`src/rtl/segm2hex_scan.sv`:
```
// segm2hex_scan: decodes a scanned active-low 7-segment display back into a 16-bit hex value
module segm2hex_scan #(
  parameter int SETTLE = 4
) (
  input  logic        clk,
  input  logic        rst_n,
  input  logic [6:0]  segm,
  input  logic [3:0]  dig_sel,
  output logic [15:0] value,
  output logic        valid,
  output logic        err,
  output logic [3:0]  digit_err
);
  typedef enum logic [1:0] {S_IDLE, S_SETTLE, S_HOLD} state_t;
  state_t st, st_nx;
  logic [10:0] cur, samp;
  logic [7:0] cnt, cnt_nx;
  logic vsel, chg, cap, done, bad;
  logic [3:0] oh, seen, seen_nx, derr_s, nib;
  logic [1:0] idx;
  logic [3:0][3:0] slot;
  assign cur = {dig_sel, segm};
  assign vsel = $onehot(~dig_sel);
  assign chg = cur != samp;
  assign oh = ~samp[10:7];
  assign idx = {oh[3] | oh[2], oh[3] | oh[1]};
  assign err = |digit_err;
  always_ff @(posedge clk or negedge rst_n) begin
    if (!rst_n) begin
      st <= S_IDLE;
      cnt <= '0;
      samp <= '1;
    end else begin
      st <= st_nx;
      cnt <= cnt_nx;
      samp <= cur;
    end
  end
  // A change of the sampled pair restarts the run whether settling or holding
  always_comb begin
    st_nx = st;
    cnt_nx = cnt;
    if (st == S_IDLE || chg) begin
      st_nx = vsel ? S_SETTLE : S_IDLE;
      cnt_nx = vsel ? 8'd1 : 8'd0;
    end else if (st == S_SETTLE) begin
      st_nx = cap ? S_HOLD : S_SETTLE;
      cnt_nx = cap ? cnt : cnt + 8'd1;
    end
  end
  always_comb begin
    cap = st == S_SETTLE && cnt == 8'(SETTLE);
    nib = 4'h0;
    bad = 1'b0;
    case (samp[6:0])
      7'b1000000: nib = 4'h0;
      7'b1111001: nib = 4'h1;
      7'b0100100: nib = 4'h2;
      7'b0110000: nib = 4'h3;
      7'b0011001: nib = 4'h4;
      7'b0010010: nib = 4'h5;
      7'b0000010: nib = 4'h6;
      7'b1111000: nib = 4'h7;
      7'b0000000: nib = 4'h8;
      7'b0010000: nib = 4'h9;
      7'b0001000: nib = 4'hA;
      7'b0000011: nib = 4'hB;
      7'b1000110: nib = 4'hC;
      7'b0100001: nib = 4'hD;
      7'b0000110: nib = 4'hE;
      7'b0001110: nib = 4'hF;
      default: bad = 1'b1;
    endcase
    // seen clears as the completed scan publishes, so a same-edge capture starts the next scan
    seen_nx = (done ? 4'h0 : seen) | (cap ? oh : 4'h0);
  end
  always_ff @(posedge clk or negedge rst_n) begin
    if (!rst_n) begin
      slot <= '0;
      derr_s <= '0;
      seen <= '0;
      done <= 1'b0;
      value <= '0;
      valid <= 1'b0;
      digit_err <= '0;
    end else begin
      seen <= seen_nx;
      done <= cap && &seen_nx;
      valid <= done;
      if (cap) begin
        slot[idx] <= nib;
        derr_s[idx] <= bad;
      end
      if (done) begin
        value <= slot;
        digit_err <= derr_s;
      end
    end
  end
endmodule

```
`config.mk`:
```
export PLATFORM = asap7
export DESIGN_NAME = segm2hex_scan
export DESIGN_NICKNAME = d
export VERILOG_FILES = /design/src/rtl/segm2hex_scan.sv
export SDC_FILE = /design/constraint.sdc
export NUM_CORES = 1
export LEC_CHECK = 0
export ABC_AREA = 1
export BUFFER_PORTS_ARGS = -buffer_cell BUFx4_ASAP7_75t_R
export CELL_PAD_IN_SITES_DETAIL_PLACEMENT = 2
export CELL_PAD_IN_SITES_GLOBAL_PLACEMENT = 2
export CORE_MARGIN = 1.5
export CORE_UTILIZATION = 40
export CORNER = WC
export CTS_CLUSTER_SIZE = 24
export DETAILED_ROUTE_END_ITERATION = 7
export PLACE_DENSITY_LB_ADDON = 0.08
export RECOVER_POWER = 25
export SYNTH_ARGS = -nofsm -noshare
export SYNTH_HDL_FRONTEND = slang
export SYNTH_SLANG_ARGS = --single-unit
export TNS_END_PERCENT = 50
```
`constraint.sdc`:
```
# times in ps, capacitances in fF
create_clock -name clk -period 1140 [get_ports clk]
set_clock_uncertainty 10 [all_clocks]
set_input_delay 171 -clock clk [delete_from_list [all_inputs] [get_ports clk]]
set_output_delay 171 -clock clk [all_outputs]
set_load 10 [all_outputs]
```
==> impl_metrics.csv, run 1 <==
group,metric,value,unit
min_path,hp-start,"seen[3]",
worst_setup_path,worstReg2RegEnd,"derr_s[0]",
placement,hpwl,763.2,µm
floorplan,fp.coreArea,132.3,µm²
worst_setup_path,critPathMaxFanout,3,
synthesis,synthCells,390,
worst_setup_path,worstSetupEndpointType,"output port",
cells_and_area,drive_above_1_share,18.42,%
power,power_density,1424,nW/µm²
placement,dpl.cell_count,562,
min_path,hp-class,"reg2reg",
floorplan,dieArea,216.4,µm²
cells_and_area,fin_area,64.60,µm²
placement,place.gp.congestion,0.4896,
routing,drc,0,
cells_and_area,n_antenna_cell,0,
timing,max_freq,2.000,GHz
floorplan,io_pins,35,
cells_and_area,area_delta_synth_final,17.75,%
worst_setup_path,crit_chain,"INVx1 > OR4x1 > BUFx4",
worst_setup_path,worst-r2r-cell-count,8,
min_path,hold_path_end,"seen[3]",
synthesis,ys_types,30,
clocking,htree_num_levels,3,
clocking,cts_tree,"built",
run,maxCapViolCount,0,
placement,io_buffers,34,
worst_setup_path,timing.rr.start,"samp[1]",
synthesis,yosys_warnings,1,
timing,slew_headroom,15.28,%
routing,via_per_inst,5.680,
clocking,clockBufferDepth,2,
floorplan,rows,42,
timing,fin_crit,499.9,ps
timing,setup_viol,0,
routing,first_pass_iters,4,
synthesis,async_reset_ff_share,100.0,%
global_route,grt.total_usage,6.011,%
synthesis,ys_top_cells_by_area,"DFFASRHQNx1, NOR2x1, NAND2x1",
timing,hold_viol,0,
clocking,cts_sinks,67,
floorplan,initial_core_util,41.48,%
synthesis,synth_top_cells_by_count,"DFFASRHQNx1, INVx1, NOR2x1",
placement,place_area,62.53,µm²
synthesis,yosys.area.top_type,"DFFASRHQNx1",
clocking,cts_root_buf,"BUFx4",
routing,vias,3283,
timing,fin_crit_sh,43.85,%
synthesis,synth_ff_type,"DFFASRHQNx1",
synthesis,yosysSeqAreaShare,46.29,%
clocking,cts_setup_buffers,0,
worst_setup_path,critPathRequiredTime,959,ps
cells_and_area,fin_nets,502,
worst_setup_path,slowest_stage,"DFFASRHQNx1",
floorplan,die_y,14.71,µm
global_route,grt_pass1_wl,1650,µm
floorplan,die_width,14.71,µm
global_route,grt_pass1_vias,3498,
worst_setup_path,slowest_delay,86,ps
power,p_total,0.09196,mW
global_route,grt_start_max_net_pins,39,
worst_setup_path,worst-endpoint-arrival,319,ps
timing,slew_viol_final,0,
global_route,grt-ovfl-total,0,
clocking,clock_latency,93,ps
synthesis,netlist.area_leader.share,46.29,%
clocking,cts_resized,0,
min_path,whs_path_depth,1,
cells_and_area,num-fill-cells,903,
synthesis,ys_ff_latch,67,
synthesis,synth_most_common_cell,"DFFASRHQNx1",
timing,tns,0,ps
timing,rsz0062_at_grt,"false",
synthesis,synth_area,54.87,µm²
cells_and_area,regArea,25.40,µm²
cells_and_area,finalNonFillerCells,578,
worst_setup_path,ff2ff_setup_slack,674,ps
cells_and_area,multi_input_area,25.12,µm²
worst_setup_path,path_class,"reg2out",
outcome,status,"completed",
routing,drt_iter0_drc,33,
power,peakVddDrop,549.9,µV
timing,tightestPinTransition,271.1,ps
power,p_leak,653.0,nW
clocking,clkSlewWorstSetupHoldPaths,33,ps
synthesis,synth_area_per_cell,0.1407,µm²
routing,post_drt_wl_per_cell,1.675,µm
clocking,postCtsHoldBufs,0,
routing,wl,968,µm
clocking,cts_inserted_buffers,9,
worst_setup_path,cp-start-kind,"flip-flop",
routing,antenna_left,0,
-- per-stage QoR --
step / hold WS, ps / worst slack (ps) / util, %
detailed placement: 72.20 / 635.3 / 47.28
finish: 70.42 / 640.1 / 48.84
global route: 69.37 / 622.7 / 48.84
floorplan: 66.53 / 671.4 / -
global placement: 68.70 / 641.0 / 47.28
CTS: 71.96 / 634.3 / 48.86
-- flip-flops by register name (all words and copies together) (netlist names) --
name	flops
slot	16
value	16
samp	11
cnt	8
derr_s	4
digit_err	4
seen	4
st	2
done	1
valid	1
-- critical path, delay by kind of cell, from the launching register on --
kind	cells	cell delay, ps
buf+inv	2	80
flops	1	86
simple gates	1	60
-- layout by cell type, fill, tap and decap left out --
cell,count
AND2x2,10
AND3x1,8
AND3x2,1
AND4x2,1
AO21x1,23
AOI211x1,2
AOI21x1,7
AOI22x1,4
BUFx10,5
BUFx2,4
BUFx4,42
DFFASRHQNx1,67
INVx1,65
INVx2,3
INVx4,1
NAND2x1,50
NAND2x2,7
NAND3x1,6
NOR2x1,57
NOR2x2,1
NOR3x1,3
NOR3x2,2
OA21x2,2
OAI21x1,34
OAI22x1,3
OR2x2,2
OR3x1,6
OR4x1,1
TIEHIx1,67
XNOR2x2,5
XOR2x2,5
-- report_power, final --
part / internal, mW / total, mW / switching (mW)
Sequential: 0.0324 / 0.0339 / 0.00142
Clock: 0.0264 / 0.0458 / 0.0194
Combinational: 0.00409 / 0.0122 / 0.00760
-- kinds of logic after synthesis --
| logic type | synth area share (%) |
|---|---|
| other | 0.07972 |
| flip-flops | 46.29 |
| XOR/XNOR | 2.923 |
| AND/OR/NAND/NOR | 27.61 |
| AO/OA/AOI/OAI | 15.25 |
| buffers and inverters | 7.839 |
-- per-layer routing --
layer	GRT usage, %	routed length (µm)
M7	0	0
M4	2.409	60
M2	12.59	395
M3	12.28	489
M5	2.076	23
M6	0	0
-- final cells by class --
cell class / count / area share (%)
Sequential cell: 67 / 39.31
Timing Repair Buffer: 36 / 5.552
Clock buffer: 15 / 3.114
Tie cell: 67 / 4.536
Clock inverter: 1 / 0.1354
Multi-Input combinational cell: 240 / 38.89
Inverter: 68 / 4.672
Tap cell: 84 / 3.791
-- worst max-delay path by stage --
stage                        end  slack (ps)         start  depth (start not counted)
after CTS                    err         634  digit_err[3]                          3
after detailed placement  cnt[0]         635    dig_sel[2]                          8
after global placement    cnt[0]         641    dig_sel[2]                          8
after floorplan           cnt[0]         671    dig_sel[0]                          9
final                        err         640  digit_err[3]                          3
after global routing         err         623  digit_err[3]                          3
Note: power is estimated with default switching activity, not from simulation.
==> run 2, diff against run 1 <==
==> constraint.sdc (replaced) <==
# times in ps, capacitances in fF
create_clock -name clk -period 505 [get_ports clk]
set_clock_uncertainty 10 [all_clocks]
set_input_delay 75.75 -clock clk [delete_from_list [all_inputs] [get_ports clk]]
set_output_delay 75.75 -clock clk [all_outputs]
set_load 10 [all_outputs]
==> impl_metrics.csv, run 2 (synthesis gave the netlist of run 1 again) <==
group,metric,value,unit
timing,whs,11.76,ps
routing,vias,3433,
global_route,grt_pass1_wl,1684,µm
worst_setup_path,worst-endpoint-arrival,499,ps
placement,hpwl,759.4,µm
cells_and_area,num-fill-cells,893,
cells_and_area,drive_above_1_share,20.51,%
cells_and_area,fin_area,65.14,µm²
timing,fin_crit,453.6,ps
min_path,hp-class,"in2reg",
clocking,cts_root_buf,"BUFx4",
worst_setup_path,crit_chain,"INVx2 > NAND2x1 > NOR2x1 > NOR2x1 > AOI21x1 > NOR3x2 > NAND2x2 > OAI21x1",
clocking,htree_num_levels,3,
clocking,clock_latency,91,ps
power,p_leak,655.8,nW
cells_and_area,multi_input_area,25.12,µm²
placement,place.gp.congestion,0.5006,
routing,drc,0,
clocking,clockBufferDepth,2,
worst_setup_path,worstSetupEndpointType,"flip-flop",
timing,rsz0062_at_grt,"false",
worst_setup_path,critPathRequiredTime,551,ps
power,peakVddDrop,1060,µV
placement,io_buffers,34,
timing,fin_crit_sh,89.82,%
outcome,violations,"max-slew violations",
worst_setup_path,worstReg2RegEnd,"derr_s[2]",
worst_setup_path,ff2ff_setup_slack,51,ps
routing,wl,1002,µm
cells_and_area,regArea,25.40,µm²
clocking,cts_resized,0,
outcome,status,"finished with violations",
worst_setup_path,critPathMaxFanout,7,
worst_setup_path,worstSetupEndpoint,"derr_s[2]",
floorplan,fp.coreArea,132.3,µm²
run,maxCapViolCount,0,
timing,hold_viol,0,
power,power_density,2895,nW/µm²
worst_setup_path,path_common_cell,"NOR2x1",
cells_and_area,fin_nets,516,
floorplan,io_pins,35,
timing,setup_viol,0,
floorplan,dieArea,216.4,µm²
cells_and_area,area_delta_synth_final,18.73,%
timing,slew_viol_final,58,
worst_setup_path,timing.rr.start,"samp[1]",
floorplan,die_y,14.71,µm
cells_and_area,largestRegisters,"slot (16), value (16), samp (11)",
worst_setup_path,path_class,"reg2reg",
timing,tns,0,ps
cells_and_area,most-common-layout-cells,"DFFASRHQNx1, TIEHIx1, INVx1",
routing,wl_m3,511,µm
worst_setup_path,critPathLaunch,"samp[1]",
floorplan,initial_core_util,41.48,%
clocking,cts_sinks,67,
floorplan,rows,42,
routing,antenna_left,0,
worst_setup_path,slowest_delay,143,ps
worst_setup_path,slowest_stage,"DFFASRHQNx1",
worst_setup_path,worst-r2r-cell-count,8,
routing,via_per_inst,5.809,
routing,post_drt_wl_per_cell,1.695,µm
floorplan,die_width,14.71,µm
timing,tightestPinTransition,424.5,ps
routing,wl_m2,408,µm
routing,first_pass_iters,3,
routing,drt_iter0_drc,35,
timing,max_freq,2.205,GHz
timing,slew_headroom,-32.65,%
cells_and_area,n_antenna_cell,0,
global_route,grt-ovfl-total,0,
routing,dr_wl_m4,58,µm
worst_setup_path,cp-start-kind,"flip-flop",
clocking,cts_inserted_buffers,9,
clocking,clkSlewWorstSetupHoldPaths,31,ps
global_route,grt.total_usage,6.168,%
placement,place_area,62.77,µm²
clocking,cts_tree,"built",
global_route,grt_pass1_vias,3537,
global_route,grt_start_max_net_pins,58,
run 2: worst min-delay path by stage:
| stage | start | endpoint | slack, ps | cells after the start |
|---|---|---|---|---|
| after floorplan | rst_n | samp[0] | 23 | 0 |
| after global placement | seen[3] | seen[3] | 69 | 1 |
| after detailed placement | seen[0] | seen[0] | 71 | 1 |
| after CTS | segm[0] | samp[0] | 8 | 2 |
| after global routing | segm[4] | samp[4] | 3 | 2 |
| final | segm[4] | samp[4] | 12 | 2 |
run 2: final cells by class:
cell class,instances,share of cell area [%]
clock inverter,1,0.1343
sequential,67,38.99
inverter,68,4.633
tap,84,3.760
tie,67,4.499
multi-input combinational,240,38.56
timing repair buffer,50,7.095
clock buffer,14,2.328
run 2: report_power, final:
group / leakage, nW / switching [mW] / internal (mW)
combinational: 501 / 0.0180 / 0.0103
clock: 26.6 / 0.0418 / 0.0419
sequential: 129 / 0.00279 / 0.0732
run 2: worst max-delay path: cells and delay by family (launching register included):
kind / cells / cell delay (ps)
simple gates: 5 / 176
flops: 1 / 143
compound gates: 2 / 55
buf+inv: 1 / 32
run 2: stage by stage:
stage / setup WS, ps / total power [mW] / cells / utilization (%)
2_1_floorplan: 97.91 / 0.09863 / 456 / -
3_3_place_gp: 61.11 / 0.1055 / 565 / 47.45
3_5_place_dp: 51.92 / 0.1059 / 565 / 47.45
4_1_cts: 48.55 / 0.1905 / 591 / 49.27
5_1_grt: 22.51 / 0.1973 / 591 / 49.25
6_report: 51.41 / 0.1886 / 591 / 49.25
run 2: layer usage:
| metal | GRT usage [%] | share of wire (%) | vias up |
|---|---|---|---|
| M1 | - | - | 1360 |
| M2 | 12.91 | 41 | 1954 |
| M3 | 12.78 | 51 | 97 |
| M4 | 2.057 | 5.8 | 22 |
| M5 | 2.345 | 2.4 | 0 |
| M6 | 0 | 0 | 0 |
| M7 | 0 | 0 | - |
run 2: what timing repair did:
item / CTS / global route
hold buffers: 11 / 0
setup buffers: 0 / 0
hold endpoints to repair: 11 / 0
